===== src/rtl/crc_frame_serializer_pkg.sv =====
// Shared types and constants for the CRC-32 frame serializer and its helpers.
package crc_pkg;
  localparam int CRC_W  = 32;
  localparam int BYTE_W = 8;
  localparam logic [CRC_W-1:0] CRC32_CHECK_VALUE = 32'hCBF43926;

  typedef enum logic [2:0] {
    IDLE   = 3'd0,
    START  = 3'd1,
    SHIFT  = 3'd2,
    GAP    = 3'd3,
    SETTLE = 3'd4,
    DONE   = 3'd5
  } state_e;
endpackage


===== src/rtl/crc_byte_hold.sv =====
// One-entry hold register with valid/ready on the input and a drain strobe on the output.
module crc_byte_hold #(
  parameter int W = 9
) (
  input  logic         clk,
  input  logic         rst,
  input  logic [W-1:0] i_data,
  input  logic         i_valid,
  output logic         o_ready,
  input  logic         i_drain,
  output logic         o_full,
  output logic [W-1:0] o_data
);
  logic         r_full;
  logic [W-1:0] r_data;
  logic         w_load;

  // Ready is held low during reset so every output reads 0 while rst is high.
  assign o_ready = !r_full && !rst;
  assign w_load  = i_valid && o_ready;
  assign o_full  = r_full;
  assign o_data  = r_data;

  always_ff @(posedge clk) begin
    if (rst) begin
      r_full <= 1'b0;
      r_data <= '0;
    end else begin
      if (w_load) begin
        r_data <= i_data;
        r_full <= 1'b1;
      end else if (i_drain) begin
        r_full <= 1'b0;
      end
    end
  end
endmodule


===== src/rtl/crc_frame_serializer.sv =====
// Serializes a framed byte stream into a serial CRC-32 generator and captures the result.
// Define CRC_FRAME_SERIALIZER_MSB_FIRST_EN to shift bytes out MSB-first instead of LSB-first.
import crc_pkg::*;

module crc_frame_serializer #(
  parameter int SETTLE_CYCLES = 2,
  parameter int CNT_W         = 16
) (
  input  logic             clk,
  input  logic             rst,
  input  logic [BYTE_W-1:0] s_data,
  input  logic             s_valid,
  input  logic             s_last,
  output logic             s_ready,
  output logic             crc_new_message,
  output logic             crc_enable,
  output logic             crc_data,
  input  logic [CRC_W-1:0] crc_in,
  output logic [CRC_W-1:0] frame_crc,
  output logic             frame_crc_valid,
  output logic [CNT_W-1:0] frame_bytes,
  output logic             busy
);
  localparam int SW = (SETTLE_CYCLES > 1) ? $clog2(SETTLE_CYCLES) : 1;

  state_e              r_state;
  logic [BYTE_W-1:0]   r_shift;
  logic                r_cur_last;
  logic [2:0]          r_bit;
  logic [CNT_W-1:0]    r_bytes;
  logic [SW-1:0]       r_settle;
  logic [CRC_W-1:0]    r_frame_crc;
  logic [CNT_W-1:0]    r_frame_bytes;

  logic                w_hold_full;
  logic [BYTE_W:0]     w_hold_q;
  logic                w_drain;
  logic                w_bit_last;
  logic                w_tx_bit;
  logic [BYTE_W-1:0]   w_shift_nxt;

  crc_byte_hold #(.W(BYTE_W + 1)) u_hold (
    .clk     (clk),
    .rst     (rst),
    .i_data  ({s_last, s_data}),
    .i_valid (s_valid),
    .o_ready (s_ready),
    .i_drain (w_drain),
    .o_full  (w_hold_full),
    .o_data  (w_hold_q)
  );

`ifdef CRC_FRAME_SERIALIZER_MSB_FIRST_EN
  assign w_tx_bit    = r_shift[BYTE_W-1];
  assign w_shift_nxt = {r_shift[BYTE_W-2:0], 1'b0};
`else
  assign w_tx_bit    = r_shift[0];
  assign w_shift_nxt = {1'b0, r_shift[BYTE_W-1:1]};
`endif

  assign w_bit_last = (r_bit == 3'd7);
  // Hold drains whenever a byte moves into the shift register; next-frame bytes wait for DONE.
  assign w_drain = (r_state == START) ||
                   (r_state == GAP && w_hold_full) ||
                   (r_state == SHIFT && w_bit_last && !r_cur_last && w_hold_full);

  assign crc_new_message = (r_state == START);
  assign crc_enable      = (r_state == SHIFT);
  assign crc_data        = (r_state == SHIFT) && w_tx_bit;
  assign frame_crc_valid = (r_state == DONE);
  assign frame_crc       = r_frame_crc;
  assign frame_bytes     = r_frame_bytes;
  assign busy            = (r_state != DONE) && ((r_state != IDLE) || w_hold_full);

  always_ff @(posedge clk) begin
    if (rst) begin
      r_state       <= IDLE;
      r_shift       <= '0;
      r_cur_last    <= 1'b0;
      r_bit         <= '0;
      r_bytes       <= '0;
      r_settle      <= '0;
      r_frame_crc   <= '0;
      r_frame_bytes <= '0;
    end else begin
      if (w_drain) begin
        r_shift    <= w_hold_q[BYTE_W-1:0];
        r_cur_last <= w_hold_q[BYTE_W];
        r_bit      <= '0;
      end else if (r_state == SHIFT) begin
        r_shift <= w_shift_nxt;
        r_bit   <= r_bit + 3'd1;
      end

      case (r_state)
        IDLE:  if (w_hold_full) r_state <= START;
        START: begin
          r_bytes <= '0;
          r_state <= SHIFT;
        end
        SHIFT: if (w_bit_last) begin
          if (r_bytes != {CNT_W{1'b1}}) r_bytes <= r_bytes + CNT_W'(1);
          if (r_cur_last) begin
            r_settle <= '0;
            r_state  <= SETTLE;
          end else if (!w_hold_full) begin
            r_state <= GAP;
          end
        end
        GAP:   if (w_hold_full) r_state <= SHIFT;
        SETTLE: begin
          if (r_settle == SW'(SETTLE_CYCLES - 1)) begin
            r_frame_crc   <= crc_in;
            r_frame_bytes <= r_bytes;
            r_state       <= DONE;
          end else begin
            r_settle <= r_settle + SW'(1);
          end
        end
        DONE:    r_state <= w_hold_full ? START : IDLE;
        default: r_state <= IDLE;
      endcase
    end
  end
endmodule


===== config.mk =====
export PLATFORM = ihp-sg13g2
export DESIGN_NAME = crc_frame_serializer
export DESIGN_NICKNAME = d
export VERILOG_FILES = /design/src/rtl/crc_frame_serializer_pkg.sv /design/src/rtl/crc_byte_hold.sv /design/src/rtl/crc_frame_serializer.sv
export SDC_FILE = /design/constraint.sdc
export NUM_CORES = 1
export LEC_CHECK = 0
export BUFFER_PORTS_ARGS = -buffer_cell sg13g2_buf_2
export CORE_MARGIN = 25
export CORE_UTILIZATION = 55
export CTS_CLUSTER_DIAMETER = 100
export DETAILED_ROUTE_END_ITERATION = 10
export HOLD_SLACK_MARGIN = 0.1
export PLACE_DENSITY_LB_ADDON = 0.1
export SKIP_LAST_GASP = 1
export SYNTH_ARGS = -nofsm -noshare
export SYNTH_HDL_FRONTEND = slang
export SYNTH_SLANG_ARGS = --single-unit

===== constraint.sdc =====
create_clock -name clk -period 1.5 [get_ports clk]
set_input_delay 0.15 -clock clk [delete_from_list [all_inputs] [get_ports clk]]
set_output_delay 0.15 -clock clk [all_outputs]
set_load 0.005 [all_outputs]

==> run_summary.xml, run 1 <==
<?xml version="1.0" encoding="UTF-8"?>
<metrics>
  <group name="cells_and_area">
    <metric name="final_cells" unit="">761</metric>
    <metric name="synthToLayoutAreaGrowth" unit="%">31.95</metric>
    <metric name="utilization" unit="">0.7599</metric>
    <metric name="leading_cell_type_in_the_layout_fill_and_taps_excluded" unit="">sg13g2_nand2_1</metric>
    <metric name="post-route-cell-area" unit="um^2">10810</metric>
    <metric name="diodes" unit="">0</metric>
    <metric name="post_route_cells_drive_above_1_share" unit="">0.1682</metric>
    <metric name="commonest_cells_after_routing_fill_and_taps_aside" unit="">sg13g2_nand2_1 (107), sg13g2_buf_2 (101), sg13g2_dfrbpq_1 (90), sg13g2_tiehi (90), sg13g2_a21oi_1 (67)</metric>
    <metric name="number_of_inserted_filler_cells_in_the_final_layout" unit="">631</metric>
    <metric name="design.final.nets" unit="">801</metric>
  </group>
  <group name="job">
    <metric name="maxCapViolations" unit="">0</metric>
  </group>
  <group name="clock_tree">
    <metric name="cts.path.max_buffers" unit="">2</metric>
    <metric name="post_cts_resize_count" unit="">0</metric>
    <metric name="root_buffer" unit="">sg13g2_buf_4</metric>
    <metric name="cts_buffers" unit="">17</metric>
    <metric name="insertion_delay" unit="ns">0.34</metric>
    <metric name="tritoncts" unit="">built</metric>
    <metric name="clock_sink_count" unit="">90</metric>
    <metric name="path_clk_slew" unit="ns">0.04</metric>
    <metric name="htreeDepth" unit="">4</metric>
  </group>
  <group name="sta">
    <metric name="worst_hold_slack" unit="ns">0.1106</metric>
    <metric name="report.final.setup_viol" unit="">0</metric>
    <metric name="clock.fmax" unit="MHz">727.9</metric>
    <metric name="finalWorstPathRequiredPeriod" unit="ns">1.374</metric>
    <metric name="rsz0062_at_grt" unit="">no</metric>
    <metric name="report.final.slew_viol_count" unit="">0</metric>
    <metric name="fin_ws" unit="ns">0.1261</metric>
    <metric name="skew" unit="ns">0.005683</metric>
    <metric name="timing.final.crit_share" unit="">0.9159</metric>
    <metric name="totalNegativeSetupSlack" unit="ns">0</metric>
    <metric name="worst_slew_margin_rel" unit="">0.8395</metric>
    <metric name="finalHoldViolCount" unit="">0</metric>
    <metric name="worst_pin_slew" unit="ns">0.4024</metric>
    <metric name="max_fanout_violation_count" unit="">1</metric>
  </group>
  <group name="worst_setup_path">
    <metric name="timing.critical_path.from_type" unit="">flip-flop</metric>
    <metric name="critPathArrivalTime" unit="ns">1.22</metric>
    <metric name="end_kind" unit="">output pin</metric>
    <metric name="critPathMaxStageDelay" unit="ns">0.22</metric>
    <metric name="setup.worst_path.start" unit="">r_state[1]</metric>
    <metric name="path_class" unit="">reg -&gt; out</metric>
    <metric name="worstSetupEndpoint" unit="">crc_data</metric>
    <metric name="reg2regPathDepth" unit="">6</metric>
    <metric name="r2r_start" unit="">r_bytes[0]</metric>
    <metric name="worst-path-stages" unit="">6</metric>
    <metric name="crit_path_top_delay_cell" unit="">sg13g2_dfrbpq_1</metric>
    <metric name="worst-path-max-fanout" unit="">7</metric>
    <metric name="cpLargestDelayFamily" unit="">simple AND/OR/NAND/NOR gates</metric>
    <metric name="regToRegSetupSlack" unit="ns">0.14</metric>
    <metric name="worst_ep_required_time" unit="ns">1.35</metric>
    <metric name="critical-path-top-cell-by-count" unit="">sg13g2_buf_2</metric>
    <metric name="path_buf_inv" unit="">3</metric>
    <metric name="critical_path.reg2reg.endpoint" unit="">r_bytes[8]</metric>
    <metric name="timing.critical_path.cells" unit="">nor2b_2, nand2_2, inv_4, buf_2, and2_1, buf_2</metric>
  </group>
  <group name="detailed_routing">
    <metric name="route.vias.total" unit="">4040</metric>
    <metric name="via_density_per_instance" unit="">5.309</metric>
    <metric name="wirelength_metal2" unit="mm">8.843</metric>
    <metric name="drt_drc_violations_left" unit="">0</metric>
    <metric name="detail_route.wl_per_cell" unit="um">21.67</metric>
    <metric name="detailroute.wirelength.metal3" unit="mm">7.041</metric>
    <metric name="totalWireLength" unit="mm">16.49</metric>
    <metric name="metal4_routed_wl" unit="um">588</metric>
    <metric name="drtAntennaViolNets" unit="">0</metric>
    <metric name="detail_route.iter0.violations" unit="">213</metric>
    <metric name="firstDrtPassIters" unit="">4</metric>
  </group>
  <group name="grt">
    <metric name="grtUsageTotal" unit="">0.07716</metric>
    <metric name="pin_count_of_the_biggest_net_entering_global_routing" unit="">17</metric>
    <metric name="first_global_vias" unit="">4104</metric>
    <metric name="overflow" unit="">0</metric>
    <metric name="grt_first_pass_wirelength" unit="mm">26.14</metric>
    <metric name="antenna_found_initial" unit="">0</metric>
  </group>
  <group name="logic_synthesis">
    <metric name="synth_unique_cells" unit="">34</metric>
    <metric name="syn-instance-count" unit="">495</metric>
    <metric name="ys_ff_latch" unit="">90</metric>
    <metric name="number_of_warning_messages_in_the_yosys_log" unit="">1</metric>
    <metric name="synth_area" unit="um^2">8196</metric>
    <metric name="synth_sequential_area_ratio" unit="">0.5380</metric>
    <metric name="syn_area_per_cell" unit="um^2">16.56</metric>
    <metric name="synth_flop_cell" unit="">sg13g2_dfrbpq_1</metric>
  </group>
  <group name="die">
    <metric name="design.die.area" unit="um^2">29610</metric>
    <metric name="die_wd" unit="um">172.1</metric>
    <metric name="die_height" unit="um">172.1</metric>
    <metric name="tapcell.inserted" unit="">0</metric>
    <metric name="floorplan.rows" unit="">31</metric>
    <metric name="core_region_area" unit="um^2">14230</metric>
    <metric name="starting_density_of_the_core" unit="">0.5759</metric>
    <metric name="floorplan.io_pins" unit="">98</metric>
  </group>
  <group name="place">
    <metric name="place_area" unit="um^2">9651</metric>
    <metric name="numPortBuffers" unit="">97</metric>
    <metric name="dpl.cell_count" unit="">690</metric>
    <metric name="routability_congestion" unit="">0.5258</metric>
    <metric name="post-dp-hpwl" unit="mm">12.54</metric>
    <metric name="pre_cts_ws" unit="ns">0.1777</metric>
  </group>
  <group name="worst_hold_path">
    <metric name="hold_path.class" unit="">in -&gt; reg</metric>
  </group>
  <group name="pwr">
    <metric name="ir_drop" unit="mV">8.563</metric>
    <metric name="static-leakage-power" unit="nW">281.3</metric>
    <metric name="report.power.total" unit="mW">5.831</metric>
    <metric name="p_per_area" unit="nW/um^2">539.2</metric>
  </group>
  <group name="outcome">
    <metric name="status" unit="">finished, violations left</metric>
    <metric name="violations_in_the_final_reports" unit="">fanout limit</metric>
  </group>
</metrics>
## worst min path at each step
| stage | startpoint | endpoint | slack, ns | cells after the start |
|---|---|---|---|---|
| after floorplan | crc_in[0] | frame_crc[0] | 0.26 | 2 |
| after global placement | frame_crc[13] | frame_crc[13] | 0.28 | 2 |
| after detailed placement | frame_crc[4] | frame_crc[4] | 0.29 | 2 |
| after CTS | rst | r_bytes[0] | 0.10 | 3 |
| after global routing | rst | r_bytes[0] | 0.11 | 3 |
| final | rst | r_bytes[0] | 0.11 | 3 |
## kinds of logic (layout without fill, tap and decap cells)
group | Yosys count | after routing | synth area share
XOR/XNOR | 4 | 4 | 0.007084
other | 1 | 90 | 0.0008856
AO/OA/AOI/OAI | 93 | 93 | 0.1074
AND/OR/NAND/NOR | 232 | 232 | 0.2384
flip-flops | 90 | 90 | 0.5380
multiplexers | 18 | 18 | 0.03985
buffers and inverters | 57 | 234 | 0.06841
## sequential cells by signal (all words and copies together), names as in the netlist
signal / cells
frame_crc: 32
frame_bytes: 16
r_bytes: 16
u_hold.o_data: 9
r_shift: 8
r_bit: 3
r_state: 3
r_cur_last: 1
r_settle: 1
u_hold.o_full: 1
## area by class of cell
| class | instances | area, um^2 | area share |
|---|---|---|---|
| Tie cell | 90 | 653.2 | 0.06040 |
| Clock buffer | 17 | 391.9 | 0.03624 |
| Clock inverter | 6 | 32.66 | 0.003020 |
| Sequential cell | 90 | 4409 | 0.4077 |
| Timing Repair Buffer | 197 | 2027 | 0.1874 |
| Multi-Input combinational cell | 347 | 3219 | 0.2977 |
| Inverter | 14 | 81.65 | 0.007550 |
## synth_stat cells (all sizes together), types with 3 or more instances
cell type | count | area, um^2
nor2b | 19 | 176.0
a221oi | 4 | 58.06
inv | 14 | 81.65
nand2b | 7 | 63.50
and4 | 3 | 43.55
dfrbpq | 90 | 4409
nand4 | 3 | 32.66
and2 | 7 | 63.50
nor3 | 27 | 259.5
o21ai | 18 | 163.3
nor4 | 3 | 32.66
mux2 | 18 | 326.6
or2 | 4 | 36.29
a21oi | 69 | 636.9
and3 | 8 | 101.6
nand3 | 13 | 117.9
nand2 | 108 | 787.4
buf | 43 | 479.0
nor2 | 27 | 199.6
## worst register-to-register path, delay by kind of cell (launching register included)
family | cells | stage delay (ns)
flip-flops | 1 | 0.24
buffers and inverters | 1 | 0.16
AND/OR/NAND/NOR | 5 | 0.82
## metal layers
| metal | track usage | part of all wire |
|---|---|---|
| Metal5 | 0 | 0.0013 |
| Metal2 | 0.1977 | 0.54 |
| Metal3 | 0.1161 | 0.43 |
| Metal4 | 0.004604 | 0.036 |
## report_power, final
group / switching, mW / internal, mW / total, mW
combinational: 0.478 / 0.446 / 0.924
sequential: 0.0663 / 3.43 / 3.50
clock: 0.591 / 0.816 / 1.41
## repair_timing
item / in CTS / in global routing
setup endpoints to repair: 0 / 2
setup buffers: 0 / 5
hold buffers: 43 / 0
endpoints found under the hold margin: 42 / 0
Note: power is estimated with default switching activity, not from simulation.
==> inputs of run 2 (changes only) <==
==> constraint.sdc (replaced) <==
create_clock -name clk -period 1.3 [get_ports clk]
set_input_delay 0.13 -clock clk [delete_from_list [all_inputs] [get_ports clk]]
set_output_delay 0.13 -clock clk [all_outputs]
set_load 0.005 [all_outputs]
==> run_summary.xml, run 2 (same netlist as run 1, synthesis figures left out) <==
<?xml version="1.0" encoding="UTF-8"?>
<metrics>
  <group name="outcome">
    <metric name="status" unit="">finished, violations left</metric>
    <metric name="violations_in_the_final_reports" unit="">fanout limit</metric>
  </group>
  <group name="place">
    <metric name="post-dp-hpwl" unit="mm">12.64</metric>
    <metric name="place_area" unit="um^2">9723</metric>
    <metric name="pre_cts_ws" unit="ns">0.08588</metric>
    <metric name="numPortBuffers" unit="">97</metric>
    <metric name="routability_congestion" unit="">0.5269</metric>
  </group>
  <group name="pwr">
    <metric name="p_int" unit="mW">5.465</metric>
    <metric name="report.power.total" unit="mW">6.794</metric>
    <metric name="ir_drop" unit="mV">8.471</metric>
    <metric name="net-switching-power" unit="mW">1.329</metric>
    <metric name="p_clk_frac" unit="">0.241</metric>
    <metric name="power.combinational.fraction" unit="">0.165</metric>
    <metric name="netSwitchingFraction" unit="">0.1956</metric>
    <metric name="static-leakage-power" unit="nW">276.4</metric>
    <metric name="power.share.sequential" unit="">0.594</metric>
    <metric name="p_per_area" unit="nW/um^2">616.2</metric>
  </group>
  <group name="sta">
    <metric name="max_fanout_violation_count" unit="">1</metric>
    <metric name="worst_pin_slew" unit="ns">0.2713</metric>
    <metric name="finalWorstPathRequiredPeriod" unit="ns">1.218</metric>
    <metric name="rsz0062_at_grt" unit="">yes</metric>
    <metric name="fin_ws" unit="ns">0.08210</metric>
    <metric name="finalHoldViolCount" unit="">0</metric>
    <metric name="worst_hold_slack" unit="ns">0.2970</metric>
    <metric name="totalNegativeSetupSlack" unit="ns">0</metric>
    <metric name="report.final.setup_viol" unit="">0</metric>
    <metric name="report.final.slew_viol_count" unit="">0</metric>
    <metric name="skew" unit="ns">0.007418</metric>
    <metric name="clock.fmax" unit="MHz">821.1</metric>
    <metric name="worst_slew_margin_rel" unit="">0.8918</metric>
    <metric name="timing.final.crit_share" unit="">0.9368</metric>
  </group>
  <group name="worst_setup_path">
    <metric name="regToRegSetupSlack" unit="ns">0.09</metric>
    <metric name="end_kind" unit="">output pin</metric>
    <metric name="critPathArrivalTime" unit="ns">1.09</metric>
    <metric name="critPathMaxStageDelay" unit="ns">0.24</metric>
    <metric name="path_class" unit="">reg -&gt; out</metric>
    <metric name="path_buf_inv" unit="">3</metric>
    <metric name="crit_path_top_delay_cell" unit="">sg13g2_dfrbpq_1</metric>
    <metric name="critical_path.reg2reg.endpoint" unit="">r_bytes[10]</metric>
    <metric name="worst_ep_required_time" unit="ns">1.17</metric>
    <metric name="reg2regPathDepth" unit="">5</metric>
    <metric name="worst-path-max-fanout" unit="">7</metric>
    <metric name="r2r_start" unit="">r_bytes[6]</metric>
    <metric name="cpLargestDelayFamily" unit="">buffers and inverters</metric>
    <metric name="timing.critical_path.from_type" unit="">flip-flop</metric>
    <metric name="critical-path-top-cell-by-count" unit="">sg13g2_buf_2</metric>
    <metric name="timing.critical_path.cells" unit="">buf_2, buf_2, and2_1, o21ai_1, buf_2</metric>
  </group>
  <group name="grt">
    <metric name="antenna_found_initial" unit="">0</metric>
    <metric name="first_global_vias" unit="">4196</metric>
    <metric name="overflow" unit="">0</metric>
    <metric name="grtUsageTotal" unit="">0.08056</metric>
    <metric name="grt_first_pass_wirelength" unit="mm">27.17</metric>
    <metric name="pin_count_of_the_biggest_net_entering_global_routing" unit="">17</metric>
  </group>
  <group name="die">
    <metric name="tapcell.inserted" unit="">0</metric>
    <metric name="floorplan.rows" unit="">31</metric>
    <metric name="die_wd" unit="um">172.1</metric>
    <metric name="starting_density_of_the_core" unit="">0.5759</metric>
    <metric name="core_region_area" unit="um^2">14230</metric>
    <metric name="floorplan.io_pins" unit="">98</metric>
    <metric name="design.die.area" unit="um^2">29610</metric>
    <metric name="die_height" unit="um">172.1</metric>
  </group>
  <group name="detailed_routing">
    <metric name="detail_route.iter0.violations" unit="">270</metric>
    <metric name="drt_drc_violations_left" unit="">0</metric>
    <metric name="via_density_per_instance" unit="">5.347</metric>
    <metric name="drtAntennaViolNets" unit="">0</metric>
    <metric name="route.vias.total" unit="">4144</metric>
    <metric name="totalWireLength" unit="mm">17.26</metric>
    <metric name="detail_route.wl_per_cell" unit="um">22.27</metric>
    <metric name="firstDrtPassIters" unit="">4</metric>
  </group>
  <group name="clock_tree">
    <metric name="htreeDepth" unit="">4</metric>
    <metric name="root_buffer" unit="">sg13g2_buf_4</metric>
    <metric name="cts.path.max_buffers" unit="">2</metric>
    <metric name="tritoncts" unit="">built</metric>
    <metric name="clock_sink_count" unit="">90</metric>
    <metric name="path_clk_slew" unit="ns">0.04</metric>
    <metric name="insertion_delay" unit="ns">0.34</metric>
    <metric name="cts_buffers" unit="">17</metric>
  </group>
  <group name="cells_and_area">
    <metric name="commonest_cells_after_routing_fill_and_taps_aside" unit="">sg13g2_nand2_1 (107), sg13g2_buf_2 (105), sg13g2_tiehi (90)</metric>
    <metric name="post-route-cell-area" unit="um^2">11030</metric>
    <metric name="max_reg_flops" unit="">32</metric>
    <metric name="post_route_cells_drive_above_1_share" unit="">0.1858</metric>
    <metric name="synthToLayoutAreaGrowth" unit="%">34.54</metric>
    <metric name="leading_cell_type_in_the_layout_fill_and_taps_excluded" unit="">sg13g2_nand2_1</metric>
    <metric name="design.final.nets" unit="">815</metric>
    <metric name="diodes" unit="">0</metric>
    <metric name="number_of_inserted_filler_cells_in_the_final_layout" unit="">591</metric>
  </group>
  <group name="worst_hold_path">
    <metric name="hold-path-cell-count" unit="">2</metric>
    <metric name="hold_start" unit="">frame_bytes[8]</metric>
    <metric name="hold_path.class" unit="">reg -&gt; reg</metric>
    <metric name="hold_path_end" unit="">frame_bytes[8]</metric>
  </group>
  <group name="job">
    <metric name="maxCapViolations" unit="">0</metric>
  </group>
</metrics>
==> run 2: changes by cell type in the layout (fill, tap and decap cells not counted), sizes merged <==
cell	previous run	this run
dlygate4sd3	43	45
buf	171	183
==> run 2: stage by stage <==
stage / instances / utilization
after floorplan: 584 / -
after global placement: 694 / 0.6833
after detailed placement: 694 / 0.6833
after CTS: 764 / 0.7660
after global routing: 775 / 0.7748
final: 775 / 0.7748
==> run 2: worst max-delay path by stage <==
stage,endpoint,slack [ns],start,depth (start not counted)
floorplan,r_bytes[10],0.14,r_bytes[3],8
global placement,r_shift[2],0.13,r_state[0],5
detailed placement,frame_crc[19],0.09,r_state[1],7
global route,busy,-0.01,r_state[2],5
CTS,busy,0.00007,r_state[2],5
finish,busy,0.08,r_state[2],5
==> run 2: power groups by stage <==
stage	sequential [mW]	combinational, mW	clock (mW)
floorplan	4.03	0.829	0
global placement	4.07	0.931	0
detailed placement	4.08	0.953	0
CTS	4.04	1.05	1.67
global route	4.05	1.25	1.79
finish	4.04	1.12	1.64
==> run 2: tightest hold or removal path: stages (launching register included) <==
cell and delay, ns:
sg13g2_dfrbpq_1 0.18, sg13g2_nand2_1 0.03, sg13g2_a21oi_1 0.05
==> run 2: area by class of cell <==
cell class | count | area, um^2 | area share
clock buffer | 17 | 391.9 | 0.03554
clock inverter | 6 | 32.66 | 0.002962
tie | 90 | 653.2 | 0.05924
multi-input combinational | 347 | 3224 | 0.2924
inverter | 14 | 83.46 | 0.007570
sequential | 90 | 4414 | 0.4004
timing repair buffer | 211 | 2226 | 0.2019
==> run 2: what timing repair did <==
item	in CTS	in global routing
hold endpoints to repair	43	0
setup buffers	2	11
resized for setup	2	10
hold buffers	45	0
endpoints found under the setup margin	3	20
pin swaps	0	3
==> run 2: metal layers <==
layer   vias to the layer above  global-route usage  routed length, um
Metal5                        -                   0                 13
Metal4                        6                   0                492
Metal3                       92              0.1201               7169
Metal2                     1848              0.2126               9580
Metal1                     2198                   -                  -
==> inputs of run 3 (changes only) <==
--- a/config.mk
+++ b/config.mk
@@ -10,8 +10,9 @@
 export CORE_UTILIZATION = 55
 export CTS_CLUSTER_DIAMETER = 100
 export DETAILED_ROUTE_END_ITERATION = 10
+export GPL_TIMING_DRIVEN = 0
 export HOLD_SLACK_MARGIN = 0.1
-export PLACE_DENSITY_LB_ADDON = 0.1
+export PLACE_DENSITY = 0.78
 export SKIP_LAST_GASP = 1
 export SYNTH_ARGS = -nofsm -noshare
 export SYNTH_HDL_FRONTEND = slang
==> run_summary.xml, run 3 (same netlist as run 1, synthesis figures left out) <==
<?xml version="1.0" encoding="UTF-8"?>
<metrics>
  <group name="worst_setup_path">
    <metric name="timing.critical_path.from_type" unit="">flip-flop</metric>
    <metric name="end_kind" unit="">flip-flop</metric>
    <metric name="critPathArrivalTime" unit="ns">1.44</metric>
    <metric name="worst-path-max-fanout" unit="">8</metric>
    <metric name="path_class" unit="">reg -&gt; reg</metric>
    <metric name="worst_ep_required_time" unit="ns">1.50</metric>
  </group>
  <group name="cells_and_area">
    <metric name="leading_cell_type_in_the_layout_fill_and_taps_excluded" unit="">sg13g2_buf_2</metric>
    <metric name="diodes" unit="">0</metric>
    <metric name="max_reg_flops" unit="">32</metric>
    <metric name="design.final.nets" unit="">834</metric>
    <metric name="post_route_cells_drive_above_1_share" unit="">0.2242</metric>
    <metric name="synthToLayoutAreaGrowth" unit="%">39.96</metric>
    <metric name="commonest_cells_after_routing_fill_and_taps_aside" unit="">sg13g2_buf_2 (115), sg13g2_nand2_1 (105), sg13g2_tiehi (90)</metric>
  </group>
  <group name="grt">
    <metric name="overflow" unit="">0</metric>
    <metric name="antenna_found_initial" unit="">0</metric>
    <metric name="grt_first_pass_wirelength" unit="mm">29.22</metric>
    <metric name="pin_count_of_the_biggest_net_entering_global_routing" unit="">17</metric>
    <metric name="first_global_vias" unit="">4281</metric>
    <metric name="grtUsageTotal" unit="">0.08774</metric>
  </group>
  <group name="sta">
    <metric name="finalHoldViolCount" unit="">0</metric>
    <metric name="skew" unit="ns">0.004797</metric>
    <metric name="finalWorstPathRequiredPeriod" unit="ns">1.243</metric>
    <metric name="fin_ws" unit="ns">0.05678</metric>
    <metric name="worst_slew_margin_rel" unit="">0.9023</metric>
    <metric name="timing.final.crit_share" unit="">0.9563</metric>
    <metric name="worst_pin_slew" unit="ns">0.2450</metric>
    <metric name="report.final.slew_viol_count" unit="">0</metric>
    <metric name="max_fanout_violation_count" unit="">1</metric>
    <metric name="report.final.setup_viol" unit="">0</metric>
    <metric name="rsz0062_at_grt" unit="">yes</metric>
    <metric name="worst_hold_slack" unit="ns">0.1487</metric>
    <metric name="totalNegativeSetupSlack" unit="ns">0</metric>
    <metric name="clock.fmax" unit="MHz">804.4</metric>
  </group>
  <group name="place">
    <metric name="numPortBuffers" unit="">96</metric>
    <metric name="post-dp-hpwl" unit="mm">13.63</metric>
    <metric name="pre_cts_ws" unit="ns">-0.3261</metric>
    <metric name="routability_congestion" unit="">0.5299</metric>
  </group>
  <group name="clock_tree">
    <metric name="cts_buffers" unit="">17</metric>
    <metric name="htreeDepth" unit="">4</metric>
    <metric name="cts.path.max_buffers" unit="">2</metric>
    <metric name="clock_sink_count" unit="">90</metric>
    <metric name="root_buffer" unit="">sg13g2_buf_4</metric>
    <metric name="tritoncts" unit="">built</metric>
    <metric name="path_clk_slew" unit="ns">0.04</metric>
    <metric name="insertion_delay" unit="ns">0.34</metric>
  </group>
  <group name="pwr">
    <metric name="ir_drop" unit="mV">10.37</metric>
    <metric name="p_per_area" unit="nW/um^2">607.8</metric>
    <metric name="static-leakage-power" unit="nW">266.2</metric>
  </group>
  <group name="die">
    <metric name="core_region_area" unit="um^2">14230</metric>
    <metric name="tapcell.inserted" unit="">0</metric>
    <metric name="design.die.area" unit="um^2">29610</metric>
    <metric name="floorplan.rows" unit="">31</metric>
    <metric name="die_height" unit="um">172.1</metric>
    <metric name="floorplan.io_pins" unit="">98</metric>
    <metric name="die_wd" unit="um">172.1</metric>
    <metric name="starting_density_of_the_core" unit="">0.5759</metric>
  </group>
  <group name="detailed_routing">
    <metric name="drt_drc_violations_left" unit="">0</metric>
    <metric name="firstDrtPassIters" unit="">4</metric>
    <metric name="via_density_per_instance" unit="">5.379</metric>
    <metric name="drtAntennaViolNets" unit="">0</metric>
    <metric name="detailroute.wirelength.metal3" unit="mm">7.376</metric>
    <metric name="detail_route.iter0.violations" unit="">288</metric>
    <metric name="wirelength_metal2" unit="mm">10.94</metric>
    <metric name="route.vias.total" unit="">4271</metric>
    <metric name="totalWireLength" unit="mm">19.06</metric>
    <metric name="detail_route.wl_per_cell" unit="um">24.00</metric>
    <metric name="metal4_routed_wl" unit="um">739</metric>
  </group>
  <group name="outcome">
    <metric name="status" unit="">finished, violations left</metric>
    <metric name="violations_in_the_final_reports" unit="">fanout limit</metric>
  </group>
  <group name="worst_hold_path">
    <metric name="hold_path.class" unit="">in -&gt; reg</metric>
  </group>
  <group name="job">
    <metric name="maxCapViolations" unit="">0</metric>
  </group>
</metrics>
-- run 3: changes by cell type in the layout (fill, tap and decap cells not counted), sizes merged --
cell	change
dlygate4sd3	-4
buf	+23
-- run 3: path summary, 6_finish.rpt --
kind	startpoint	to	slack [ns]	cells after the start
setup / recovery	r_state[0]	frame_crc[6]	0.06	10
hold / removal	s_valid	u_hold.o_data[4]	0.15	4
setup reg to reg	r_state[0]	frame_crc[6]	0.06	10
hold reg to reg	frame_crc[23]	frame_crc[23]	0.30	2
-- run 3: repair_timing --
item	CTS	global route
setup buffers	15	12
setup endpoints to repair	58	59
resized for setup	35	34
endpoints found under the hold margin	41	0
pin swaps	5	8
hold buffers	41	0
-- run 3: final cells by class --
cell class                 count  area, um^2
sequential                    90        4418
multi-input combinational    347        3251
fill                         537        2760
timing repair buffer         194        2224
tie                           90       653.2
buffer                        36       417.3
clock buffer                  17       391.9
inverter                      14       81.65
clock inverter                 6       32.66
-- run 3: power by group --
part | total (mW) | switching [mW] | internal, mW
Sequential | 4.02 | 0.0566 | 3.96
Clock | 1.64 | 0.697 | 0.942
Combinational | 1.31 | 0.642 | 0.670
-- run 3: routing by layer --
| layer | global-route usage | up-vias | part of all wire |
|---|---|---|---|
| Metal1 | - | 2231 | - |
| Metal2 | 0.2423 | 1924 | 0.57 |
| Metal3 | 0.1185 | 116 | 0.39 |
| Metal4 | 0.005064 | 0 | 0.039 |
| Metal5 | 0 | - | 0 |
-- run 3: through the flow --
stage / power (mW) / instances / area, um^2 / util
finish: 6.971 / 794 / 11470 / 0.8061
global route: 7.264 / 794 / 11470 / 0.8061
CTS: 6.951 / 788 / 11230 / 0.7889
detailed placement: 5.175 / 711 / 9937 / 0.6983
global placement: 5.093 / 680 / 9712 / 0.6825
floorplan: 4.863 / 584 / 8842 / -
-- run 3: critical path, stage by stage (launching register included) --
cell and delay, ns:
sg13g2_dfrbpq_1 0.18, sg13g2_buf_8 0.08, sg13g2_buf_2 0.09, sg13g2_buf_4 0.10, sg13g2_nor3_2 0.14, sg13g2_buf_1 0.10
sg13g2_buf_1 0.08, sg13g2_buf_2 0.09, sg13g2_buf_8 0.08, sg13g2_nand2_1 0.07, sg13g2_a21oi_1 0.10
